$ cat config.mk
export PLATFORM = ihp-sg13g2
export DESIGN_NAME = crossing_output_seq
export DESIGN_NICKNAME = d
export VERILOG_FILES = /design/src/rtl/crossing_output_seq.sv
export SDC_FILE = /design/constraint.sdc
export NUM_CORES = 1
export LEC_CHECK = 0
export ABC_CLOCK_PERIOD_IN_PS = 1500
export BUFFER_PORTS_ARGS = -buffer_cell sg13g2_buf_4
export CORE_MARGIN = 30
export CORE_UTILIZATION = 46
export CTS_CLUSTER_SIZE = 6
export DETAILED_ROUTE_END_ITERATION = 10
export PLACE_DENSITY = 0.74
export SKIP_LAST_GASP = 1
export SLEW_MARGIN = 10
export SYNTH_ARGS = -nofsm -noshare
export SYNTH_HDL_FRONTEND = slang
export SYNTH_SLANG_ARGS = --single-unit
$ cat constraint.sdc
create_clock -name clk -period 1.5 [get_ports clk]
set_clock_uncertainty 0.15 [all_clocks]
set_input_delay 0.225 -clock clk [delete_from_list [all_inputs] [get_ports clk]]
set_output_delay 0.225 -clock clk [all_outputs]
set_load 0.02 [all_outputs]
$ cat src/rtl/crossing_output_seq.sv
`default_nettype none
// ============================================================================
// Module   : crossing_output_seq
// Brief    : Level-crossing sequencer: road lamps, alarm and stepped barriers.
// Revision : 1.0 - initial release
// ============================================================================
module crossing_output_seq #(
    parameter int N_BAR   = 2,
    parameter int T_WARN  = 8,
    parameter int T_AMBER = 4,
    parameter int T_STEP  = 3,
    parameter int CW      = 8
) (
    input  logic             clk,
    input  logic             rst_n,
    input  logic             approach,
    input  logic             clear,
    input  logic             maint,
    output logic             v,
    output logic             a,
    output logic             r,
    output logic             vint,
    output logic             al,
    output logic [N_BAR-1:0] b,
    output logic [2:0]       state_o
);

    typedef enum logic [2:0] {
        S_IDLE   = 3'd0,
        S_WARN   = 3'd1,
        S_AMBER  = 3'd2,
        S_LOWER  = 3'd3,
        S_CLOSED = 3'd4,
        S_RAISE  = 3'd5
    } state_t;

    localparam logic [CW-1:0] C_WARN_LAST  = CW'(T_WARN - 1);
    localparam logic [CW-1:0] C_AMBER_LAST = CW'(T_AMBER - 1);
    localparam logic [CW-1:0] C_STEP_LAST  = CW'(T_STEP - 1);

    state_t           r_state;
    logic [CW-1:0]    r_timer;
    logic [4:0]       r_lamps;  // {v, a, r, vint, al}
    logic [N_BAR-1:0] w_set;
    logic [N_BAR-1:0] w_drop;
    logic             w_found;
    logic             w_leave;

    // Lamp pattern owned by each state, registered together with the state.
    function automatic logic [4:0] lamps_of(input state_t s);
        case (s)
            S_IDLE:   lamps_of = 5'b10001;
            S_WARN:   lamps_of = 5'b00011;
            S_AMBER:  lamps_of = 5'b01000;
            S_LOWER:  lamps_of = 5'b00100;
            S_CLOSED: lamps_of = 5'b00100;
            S_RAISE:  lamps_of = 5'b00101;
            default:  lamps_of = 5'b10001;
        endcase
    endfunction

    // b + 1 flips the lowest clear bit to one; OR-ing keeps the rest.
    assign w_set   = b | (b + N_BAR'(1));
    assign w_leave = clear & ~approach;

    always_comb begin
        w_drop  = b;
        w_found = 1'b0;
        for (int i = N_BAR - 1; i >= 0; i--) begin
            if (b[i] && !w_found) begin
                w_drop[i] = 1'b0;
                w_found   = 1'b1;
            end
        end
    end

    always_ff @(posedge clk) begin
        if (!rst_n) begin
            r_state <= S_IDLE;
            r_timer <= '0;
            b       <= '0;
            r_lamps <= lamps_of(S_IDLE);
        end else begin
            r_timer <= r_timer + CW'(1);
            case (r_state)
                S_IDLE: begin
                    r_timer <= '0;
                    if (maint) begin
                        r_state <= S_LOWER;
                        r_lamps <= lamps_of(S_LOWER);
                    end else if (approach) begin
                        r_state <= S_WARN;
                        r_lamps <= lamps_of(S_WARN);
                    end
                end
                S_WARN: begin
                    if (maint) begin
                        r_state <= S_LOWER;
                        r_timer <= '0;
                        r_lamps <= lamps_of(S_LOWER);
                    end else if (w_leave) begin
                        r_state <= S_IDLE;
                        r_timer <= '0;
                        r_lamps <= lamps_of(S_IDLE);
                    end else if (r_timer == C_WARN_LAST) begin
                        r_state <= S_AMBER;
                        r_timer <= '0;
                        r_lamps <= lamps_of(S_AMBER);
                    end
                end
                S_AMBER: begin
                    if (maint || (!w_leave && r_timer == C_AMBER_LAST)) begin
                        r_state <= S_LOWER;
                        r_timer <= '0;
                        r_lamps <= lamps_of(S_LOWER);
                    end else if (w_leave) begin
                        r_state <= S_IDLE;
                        r_timer <= '0;
                        r_lamps <= lamps_of(S_IDLE);
                    end
                end
                S_LOWER: begin
                    if (r_timer == C_STEP_LAST) begin
                        r_timer <= '0;
                        b       <= w_set;
                        if (&w_set) begin
                            r_state <= S_CLOSED;
                            r_lamps <= lamps_of(S_CLOSED);
                        end
                    end
                end
                S_CLOSED: begin
                    r_timer <= '0;
                    if (w_leave && !maint) begin
                        r_state <= S_RAISE;
                        r_lamps <= lamps_of(S_RAISE);
                    end
                end
                S_RAISE: begin
                    // A returning train or maintenance resumes lowering from the current b.
                    if (approach || maint) begin
                        r_state <= S_LOWER;
                        r_timer <= '0;
                        r_lamps <= lamps_of(S_LOWER);
                    end else if (r_timer == C_STEP_LAST) begin
                        r_timer <= '0;
                        b       <= w_drop;
                        if (w_drop == '0) begin
                            r_state <= S_IDLE;
                            r_lamps <= lamps_of(S_IDLE);
                        end
                    end
                end
                default: begin
                    r_state <= S_IDLE;
                    r_timer <= '0;
                    b       <= '0;
                    r_lamps <= lamps_of(S_IDLE);
                end
            endcase
        end
    end

    assign {v, a, r, vint, al} = r_lamps;
    assign state_o             = r_state;

endmodule
`default_nettype wire

==> flow_metrics.tcl, run 1 <==
set metrics [dict create \
    wl_metal2_um 2250 \
    hold_slack_ns 0.140 \
    fin_setup_tns_ns 0 \
    status "finished clean" \
    multi_input_area_mm2 0.00130 \
    netSwitchingFraction 0.294 \
    ys_seq_area_frac 0.383 \
    powerDensity_mw_per_mm2 621 \
    grt_pass1_wl_um 7290 \
    grtUsagemetal4 0 \
    cts_root_buffer "buf_4" \
    clk_pin_slew_worst_paths_ns 0.04 \
    grt_max_degree 9 \
    ys_types 32 \
    syn_avg_cell_area_um2 14.2 \
    drive_gt1_frac 0.114 \
    core_area_mm2 0.00477 \
    antenna_found_initial 0 \
    cts_buffer_depth 2 \
    final-setup-viol-count 0 \
    drtAntennaViolNets 0 \
    area_growth_pct 23.5 \
    drc 0 \
    wirelength_um 4410 \
    synth_comb_area_leader "simple AND/OR/NAND/NOR gates" \
    path_cells "nor4_2 -> buf_1 -> and4_1 -> nor2_1 -> o21ai_1 -> buf_1 -> nor2_1" \
    slew_headroom 0.915 \
    yosys.area_share.simple 0.361 \
    die_w_um 131 \
    drt-initial-drc-count 83 \
    io_buffers 14 \
    insertion_delay_ns 0.19 \
    grt_pass1_vias 1274 \
    tritoncts "built" \
    pwr-share-clk 0.134 \
    ys_seq_elements 18 \
    clock.fmax_ghz 0.711 \
    cpPeakStageDelay_ns 0.23 \
    worstMarginPinSlew_ns 0.214 \
    fin_crit_ns 1.41 \
    row_count 18 \
    cts_max_level 2 \
    wl_metal3_um 1990 \
    rsz0062_at_grt "false" \
    cp-end-kind "flip-flop" \
    cp_max_fo 5 \
    place.gp.congestion 0.492 \
    numCtsBuffers 5 \
    ys.flop_type "dfrbpq_1" \
    yosys_warnings 1 \
    cts_sinks 18 \
    utilization 0.597 \
    synth_compound_area_frac 0.118 \
    min_period_over_period 0.938 \
    vdd_drop_max_v 0.00330 \
    critical_path_arrival_ns 1.33 \
    internal_power_w 0.00125 \
    cts_hold_buf 0 \
    initial_core_util 0.483 \
    grt-ovfl-total 0 \
    synth_mux_area_frac 0.0551 \
    hold_viol 0 \
    comb_power_share 0.408 \
    power.switching_w 0.000520 \
    die_height_um 131 \
    final_cell_area_mm2 0.00285 \
    grt.busiest_layer "Metal2" \
    postPlaceCellArea_mm2 0.00275 \
    power_leakage_nw 131 \
    drv_fanout 0 \
    io_pins 15 \
    layout.nets 224 \
    grt_use_metal2 0.0905 \
    vias 1294 \
    critPathRequiredTime_ns 1.42 \
    crit_type "reg -> reg" \
    seqPwrFrac 0.458 \
    synth_xor_area_frac 0.0315 \
    dr.pass1.iters 4 \
    wl_per_cell_um 20.1 \
    dieArea_mm2 0.0171 \
    n_fill_cell 268 \
    start_kind "flip-flop" \
    seqCellArea_um2 882 \
    synthCells 162 \
    wl_metal4_um 160 \
    dpl.hpwl_um 3550 \
    maxSlewViolCount 0 \
    antenna_cells 0 \
    syn_area_mm2 0.00230 \
    metal3_usage 0.0593 \
    n_tap_cell 0 \
    cp_slowest_cell "and4_1" \
    drv_cap 0 \
    hp-class "in -> reg" \
    via_per_inst 5.91 \
    grtUsageTotal 0.0366 \
]
-- Yosys cell counts (2+ instances only) --
cell      number  area share
nand3_1        7       0.028
nor4_1         5       0.024
dfrbpq_1      18        0.38
nor3_1        10       0.039
xnor2_1        2       0.013
o21ai_1       14       0.055
or3_1          2       0.011
nor2_1        18       0.057
or2_1          4       0.016
nand3b_1       2       0.011
xor2_1         3       0.019
nand2_1        5       0.016
buf_2          4       0.016
inv_1          7       0.017
a221oi_1       3       0.019
nand4_1        6       0.028
nor2b_1        4       0.016
and3_1         3       0.017
a21oi_1       10       0.039
buf_1          3      0.0094
and2_1         7       0.028
mux2_1         7       0.055
nand2b_1       9       0.035
-- critical path, delay by kind of cell, from the launching register on --
kind            cells  cell delay [ns]
flops               1             0.21
compound gates      1             0.11
buf+inv             2             0.28
simple gates        4             0.55
-- logic make-up after synthesis --
| group | count (synthesis) |
|---|---|
| AO/OA/AOI/OAI | 28 |
| XOR/XNOR | 5 |
| buffers and inverters | 15 |
| flip-flops | 18 |
| multiplexers | 7 |
| other | 1 |
| AND/OR/NAND/NOR | 88 |
-- power by group through the flow --
stage / clock network [W] / registers [W] / logic (W)
final: 0.000238 / 0.000809 / 0.000721
after global routing: 0.000269 / 0.000819 / 0.000790
after CTS: 0.000249 / 0.000810 / 0.000719
after detailed placement: 0 / 0.000818 / 0.000696
after global placement: 0 / 0.000817 / 0.000690
after floorplan: 0 / 0.000835 / 0.000462
-- path summary, 6_finish.rpt --
path	to	from	depth (start not counted)	slack, ns
setup / recovery	r_timer[7]	r_timer[7]	7	0.09
hold / removal	r_lamps[4]	rst_n	3	0.14
setup reg to reg	r_timer[7]	r_timer[7]	7	0.09
hold reg to reg	r_timer[0]	r_timer[0]	1	0.17
-- final cells by class --
class                   instances  share of cell area
multi-input cells             128               0.458
flip-flops and latches         18               0.310
clock inverters                 2             0.00382
repair buffers                 41               0.143
tie cells                      18              0.0459
clock buffers                   5              0.0255
inverters                       7              0.0134
-- registers in the layout (all words and copies together), names as in the netlist --
register and cells:
b 2, r_lamps 5, r_timer 8, state_o 3
-- what timing repair did --
action                     4_1_cts  5_1_grt
gates resized for setup          0        1
pin swaps                        1        1
hold endpoints to repair         0        0
setup buffers                    1        0
setup endpoints to repair        7       10
-- layer usage --
| layer | part of all wire | vias up |
|---|---|---|
| Metal1 | - | 682 |
| Metal2 | 0.51 | 573 |
| Metal3 | 0.45 | 37 |
| Metal4 | 0.036 | 2 |
| Metal5 | 0.0039 | - |
-- through the flow --
step / worst slack, ns / std cells / power [W]
global placement: -0.0674 / 211 / 0.00151
CTS: 0.0942 / 219 / 0.00178
detailed placement: -0.105 / 211 / 0.00151
floorplan: 0.204 / 179 / 0.00130
global route: 0.00426 / 219 / 0.00188
finish: 0.0932 / 219 / 0.00177
-- placed cells by master, fill, tap and decap left out, types with 2 or more instances in the layout --
cell type / netlist / routed
buf_4: 1 / 20
and2_1: 7 / 7
nor4_1: 5 / 5
nand3b_1: 2 / 2
mux2_1: 7 / 7
xor2_1: 3 / 3
a21oi_1: 10 / 10
nand2b_1: 9 / 9
tiehi: 1 / 18
nor2_1: 18 / 18
a221oi_1: 3 / 3
nand3_1: 7 / 7
nor2b_1: 4 / 4
inv_1: 7 / 9
or3_1: 2 / 2
nand4_1: 6 / 6
and3_1: 3 / 3
dfrbpq_1: 18 / 18
o21ai_1: 14 / 14
or2_1: 4 / 4
nand2_1: 5 / 5
xnor2_1: 2 / 2
nor3_1: 10 / 10
buf_1: 3 / 25
(Power assumes the default switching activity.)
==> run 2: changes to the inputs <==
--- a/config.mk
+++ b/config.mk
@@ -5,12 +5,13 @@
 export SDC_FILE = /design/constraint.sdc
 export NUM_CORES = 1
 export LEC_CHECK = 0
-export ABC_CLOCK_PERIOD_IN_PS = 1500
+export ABC_CLOCK_PERIOD_IN_PS = 1490
 export BUFFER_PORTS_ARGS = -buffer_cell sg13g2_buf_4
 export CORE_MARGIN = 30
 export CORE_UTILIZATION = 46
-export CTS_CLUSTER_SIZE = 6
+export CTS_CLUSTER_SIZE = 8
 export DETAILED_ROUTE_END_ITERATION = 10
+export MAX_ROUTING_LAYER = Metal4
 export PLACE_DENSITY = 0.74
 export SKIP_LAST_GASP = 1
 export SLEW_MARGIN = 10
==> constraint.sdc (replaced) <==
create_clock -name clk -period 1.49 [get_ports clk]
set_clock_uncertainty 0.15 [all_clocks]
set_input_delay 0.2235 -clock clk [delete_from_list [all_inputs] [get_ports clk]]
set_output_delay 0.2235 -clock clk [all_outputs]
set_load 0.02 [all_outputs]
==> flow_metrics.tcl, run 2 (synthesis results as in run 1) <==
set metrics [dict create \
    cts_buffer_depth 2 \
    layout_common_cells "buf_1, buf_4, nor2_1, tiehi, dfrbpq_1" \
    layout.nets 224 \
    cp_slowest_cell "and4_1" \
    grt_pass1_wl_um 7620 \
    slew_headroom 0.926 \
    grt_max_degree 9 \
    io_pins 15 \
    cts_max_level 2 \
    antenna_cells 0 \
    start_kind "flip-flop" \
    antenna_found_initial 0 \
    hold_viol 0 \
    critPathRequiredTime_ns 1.41 \
    wirelength_um 4760 \
    wl_metal4_um 346 \
    powerDensity_mw_per_mm2 638 \
    grt-ovfl-total 0 \
    via_per_inst 6.19 \
    row_count 18 \
    worstMarginPinSlew_ns 0.184 \
    area_growth_pct 24.1 \
    cpPeakStageDelay_ns 0.23 \
    drtAntennaViolNets 0 \
    final_common_cell "buf_1" \
    initial_core_util 0.483 \
    drive_gt1_frac 0.132 \
    placed_cells 209 \
    clk_pin_slew_worst_paths_ns 0.04 \
    final_cell_area_mm2 0.00286 \
    path_cells "nor4_2 -> buf_1 -> and4_1 -> nor2_1 -> o21ai_1 -> buf_1 -> nor2_1" \
    vias 1355 \
    insertion_delay_ns 0.19 \
    tritoncts "built" \
    dieArea_mm2 0.0171 \
    final-setup-viol-count 0 \
    core_area_mm2 0.00477 \
    drc 0 \
    grtUsageTotal 0.0535 \
    critical_path_arrival_ns 1.33 \
    cts_sinks 18 \
    dpl_worst_slack_ns -0.140 \
    fin_setup_tns_ns 0 \
    postPlaceCellArea_mm2 0.00274 \
    cp_max_fo 5 \
    largest_reg_flops 8 \
    min_period_over_period 0.945 \
    cts_hold_buf 0 \
    grt_pass1_vias 1288 \
    wl_per_cell_um 21.7 \
    seqCellArea_um2 884 \
    crit_type "reg -> reg" \
    die_w_um 131 \
    n_tap_cell 0 \
    status "finished clean" \
    wl_metal2_um 2390 \
    top_register "r_timer" \
    crit_buf_inv 2 \
    rsz0062_at_grt "false" \
    place.gp.congestion 0.607 \
    hold_slack_ns 0.145 \
    wl_metal3_um 2020 \
    cts_root_buffer "buf_4" \
    numCtsBuffers 5 \
    critPathTopFamily "simple AND/OR/NAND/NOR gates" \
    drv_cap 0 \
    maxSlewViolCount 0 \
    power_leakage_nw 125 \
    multi_input_area_mm2 0.00130 \
    vdd_drop_max_v 0.00463 \
    hp-class "in -> reg" \
    stdcell_count 219 \
    drt-initial-drc-count 108 \
    fin_crit_ns 1.41 \
    die_height_um 131 \
    clock.fmax_ghz 0.710 \
    fin_ws_ns 0.0819 \
    dpl.hpwl_um 3760 \
    io_buffers 14 \
    cp-end-kind "flip-flop" \
    n_fill_cell 293 \
    dr.pass1.iters 4 \
    drv_fanout 0 \
]
## run 2: through the flow
| stage | utilization | power [W] |
|---|---|---|
| 2_1_floorplan | - | 0.00131 |
| 3_3_place_gp | 0.575 | 0.00152 |
| 3_5_place_dp | 0.575 | 0.00154 |
| 4_1_cts | 0.597 | 0.00182 |
| 5_1_grt | 0.600 | 0.00193 |
| 6_report | 0.600 | 0.00183 |
## run 2: final timing paths
kind	slack [ns]	startpoint	cells past startpoint	endpoint
worst max-delay path	0.08	r_timer[4]	7	r_timer[5]
worst min-delay path	0.14	rst_n	3	r_lamps[4]
worst max register to register	0.08	r_timer[4]	7	r_timer[5]
worst min register to register	0.16	r_timer[0]	1	r_timer[0]
## run 2: what timing repair did
item                       in CTS  in global routing
setup buffers                   2                  1
setup endpoints to repair       7                  8
pin swaps                       1                  1
resized for setup               0                  2
hold endpoints to repair        0                  0
## run 2: power breakdown
| group | internal (W) | switching, W |
|---|---|---|
| clock network | 0.000127 | 0.000114 |
| registers | 0.000763 | 0.0000437 |
| logic | 0.000385 | 0.000392 |
## run 2: area by class of cell
| class | instances | area share |
|---|---|---|
| multi-input cells | 128 | 0.456 |
| flip-flops and latches | 18 | 0.309 |
| repair buffers | 41 | 0.147 |
| tie cells | 18 | 0.0457 |
| clock buffers | 5 | 0.0254 |
| inverters | 7 | 0.0133 |
| clock inverters | 2 | 0.00381 |
## run 2: per-layer routing
layer / share of wire / global-route usage / up-vias
Metal1: - / - / 682
Metal2: 0.50 / 0.0981 / 593
Metal3: 0.43 / 0.0605 / 80
Metal4: 0.073 / 0 / 0
Metal5: 0 / - / -
## run 2: worst min-delay path, delay by kind of cell
kind                   cells  cell delay [ns]
muxes                      1             0.08
and+or+nand+nor            1             0.04
buffers and inverters      1             0.07
==> run 3: changes to the inputs <==
--- a/config.mk
+++ b/config.mk
@@ -8,11 +8,11 @@
 export ABC_CLOCK_PERIOD_IN_PS = 1490
 export BUFFER_PORTS_ARGS = -buffer_cell sg13g2_buf_4
 export CORE_MARGIN = 30
-export CORE_UTILIZATION = 46
+export CORE_UTILIZATION = 50
 export CTS_CLUSTER_SIZE = 8
 export DETAILED_ROUTE_END_ITERATION = 10
 export MAX_ROUTING_LAYER = Metal4
-export PLACE_DENSITY = 0.74
+export PLACE_DENSITY = 0.78
 export SKIP_LAST_GASP = 1
 export SLEW_MARGIN = 10
 export SYNTH_ARGS = -nofsm -noshare
==> flow_metrics.tcl, run 3 (synthesis results as in run 1) <==
set metrics [dict create \
    status "finished clean" \
    grtUsageTotal 0.0605 \
    seqPwrFrac 0.469 \
    die_height_um 128 \
    dpl.hpwl_um 3960 \
    cts_hold_buf 0 \
    row_count 17 \
    io_buffers 14 \
    min_period_over_period 0.946 \
    cts_root_buffer "buf_2" \
    power_leakage_nw 107 \
    drt-initial-drc-count 122 \
    clock.fmax_ghz 0.710 \
    total_power_w 0.00174 \
    pwr-share-clk 0.104 \
    worstMarginPinSlew_ns 0.223 \
    wl_metal4_um 330 \
    stdcell_count 217 \
    rsz0062_at_grt "false" \
    hp-class "in -> reg" \
    clk_pin_slew_worst_paths_ns 0.06 \
    internal_power_w 0.00120 \
    final_common_cell "buf_1" \
    fin_ws_ns 0.0812 \
    place.gp.congestion 0.574 \
    area_growth_pct 22.1 \
    wl_per_cell_um 22.7 \
    numCtsBuffers 5 \
    seqCellArea_um2 887 \
    drive_gt1_frac 0.138 \
    dr.pass1.iters 4 \
    fin_crit_ns 1.41 \
    dpl_worst_slack_ns -0.0919 \
    critical_path_arrival_ns 1.34 \
    initial_core_util 0.534 \
    r2r_slack_ns 0.08 \
    drtAntennaViolNets 0 \
    wl_metal3_um 2060 \
    insertion_delay_ns 0.19 \
    vias 1355 \
    vdd_drop_max_v 0.00623 \
    cp_max_fo 7 \
    drv_fanout 0 \
    highest_layer "Metal4" \
    start_kind "flip-flop" \
    drv_cap 0 \
    via_per_inst 6.24 \
    comb_power_share 0.427 \
    cts_max_level 2 \
    final-setup-viol-count 0 \
    io_pins 15 \
    cts_sinks 18 \
    n_tap_cell 0 \
    dieArea_mm2 0.0164 \
    netSwitchingFraction 0.310 \
    power.switching_w 0.000541 \
    layout.nets 222 \
    cts_buffer_depth 2 \
    core_area_mm2 0.00432 \
    hold_viol 0 \
    wl_metal2_um 2530 \
    grt_max_degree 9 \
    slew_headroom 0.911 \
    maxSlewViolCount 0 \
    grt_pass1_wl_um 7930 \
    cp-end-kind "flip-flop" \
    placed_cells 209 \
    powerDensity_mw_per_mm2 620 \
    antenna_cells 0 \
    top_register "r_timer" \
    crit_type "reg -> reg" \
    grt_pass1_vias 1292 \
    critPathRequiredTime_ns 1.42 \
    wirelength_um 4920 \
    largest_reg_flops 8 \
    multi_input_area_mm2 0.00130 \
    tritoncts "built" \
    grt-ovfl-total 0 \
    drc 0 \
    die_w_um 128 \
    n_fill_cell 229 \
    antenna_found_initial 0 \
    fin_setup_tns_ns 0 \
    layout_common_cells "buf_1, nor2_1, tiehi, dfrbpq_1, buf_4" \
]
-- run 3: worst paths after layout --
check                           startpoint    endpoint  cells after the start
worst max-delay path            r_timer[4]  r_lamps[2]                      6
worst min-delay path                 rst_n        b[0]                      3
worst max register to register  r_timer[4]  r_lamps[2]                      6
worst min register to register  r_timer[0]  r_timer[0]                      1
-- run 3: timing repair --
item,in CTS,in global routing
hold endpoints to repair,0,0
pin swaps,1,0
resized for setup,0,4
setup buffers,1,0
cloned,0,0
setup endpoints to repair,7,12
-- run 3: area by class of cell --
cell class	instances	share of cell area
Multi-Input combinational cell	128	0.464
Clock buffer	5	0.0161
Tie cell	18	0.0464
Inverter	7	0.0135
Timing Repair Buffer	39	0.141
Clock inverter	2	0.00387
Sequential cell	18	0.315
-- run 3: power by group through the flow --
stage          clock, W  sequential (W)  combinational (W)
5_1_grt        0.000209        0.000821           0.000806
4_1_cts        0.000187        0.000810           0.000739
2_1_floorplan         0        0.000840           0.000465
3_5_place_dp          0        0.000821           0.000712
3_3_place_gp          0        0.000817           0.000696
6_report       0.000182        0.000817           0.000745
-- run 3: routing by layer --
| metal | track usage | up-vias |
|---|---|---|
| Metal1 | - | 676 |
| Metal2 | 0.117 | 600 |
| Metal4 | 0.00228 | 0 |
| Metal5 | - | - |
| Metal3 | 0.0615 | 79 |
-- run 3: metrics by stage --
stage	area, um2	hold WS [ns]	utilization
6_report	2810	0.0353	0.652
5_1_grt	2810	0.0234	0.652
4_1_cts	2810	0.0305	0.650
3_5_place_dp	2740	0.144	0.634
3_3_place_gp	2740	0.145	0.634
2_1_floorplan	2430	0.119	-
-- run 3: critical path: stages, from the launching register on --
cell and delay, ns:
dfrbpq_1 0.22, nor4_2 0.23, nand3_1 0.17, a22oi_1 0.14, nand3_1 0.11, buf_4 0.13, mux2_1 0.14
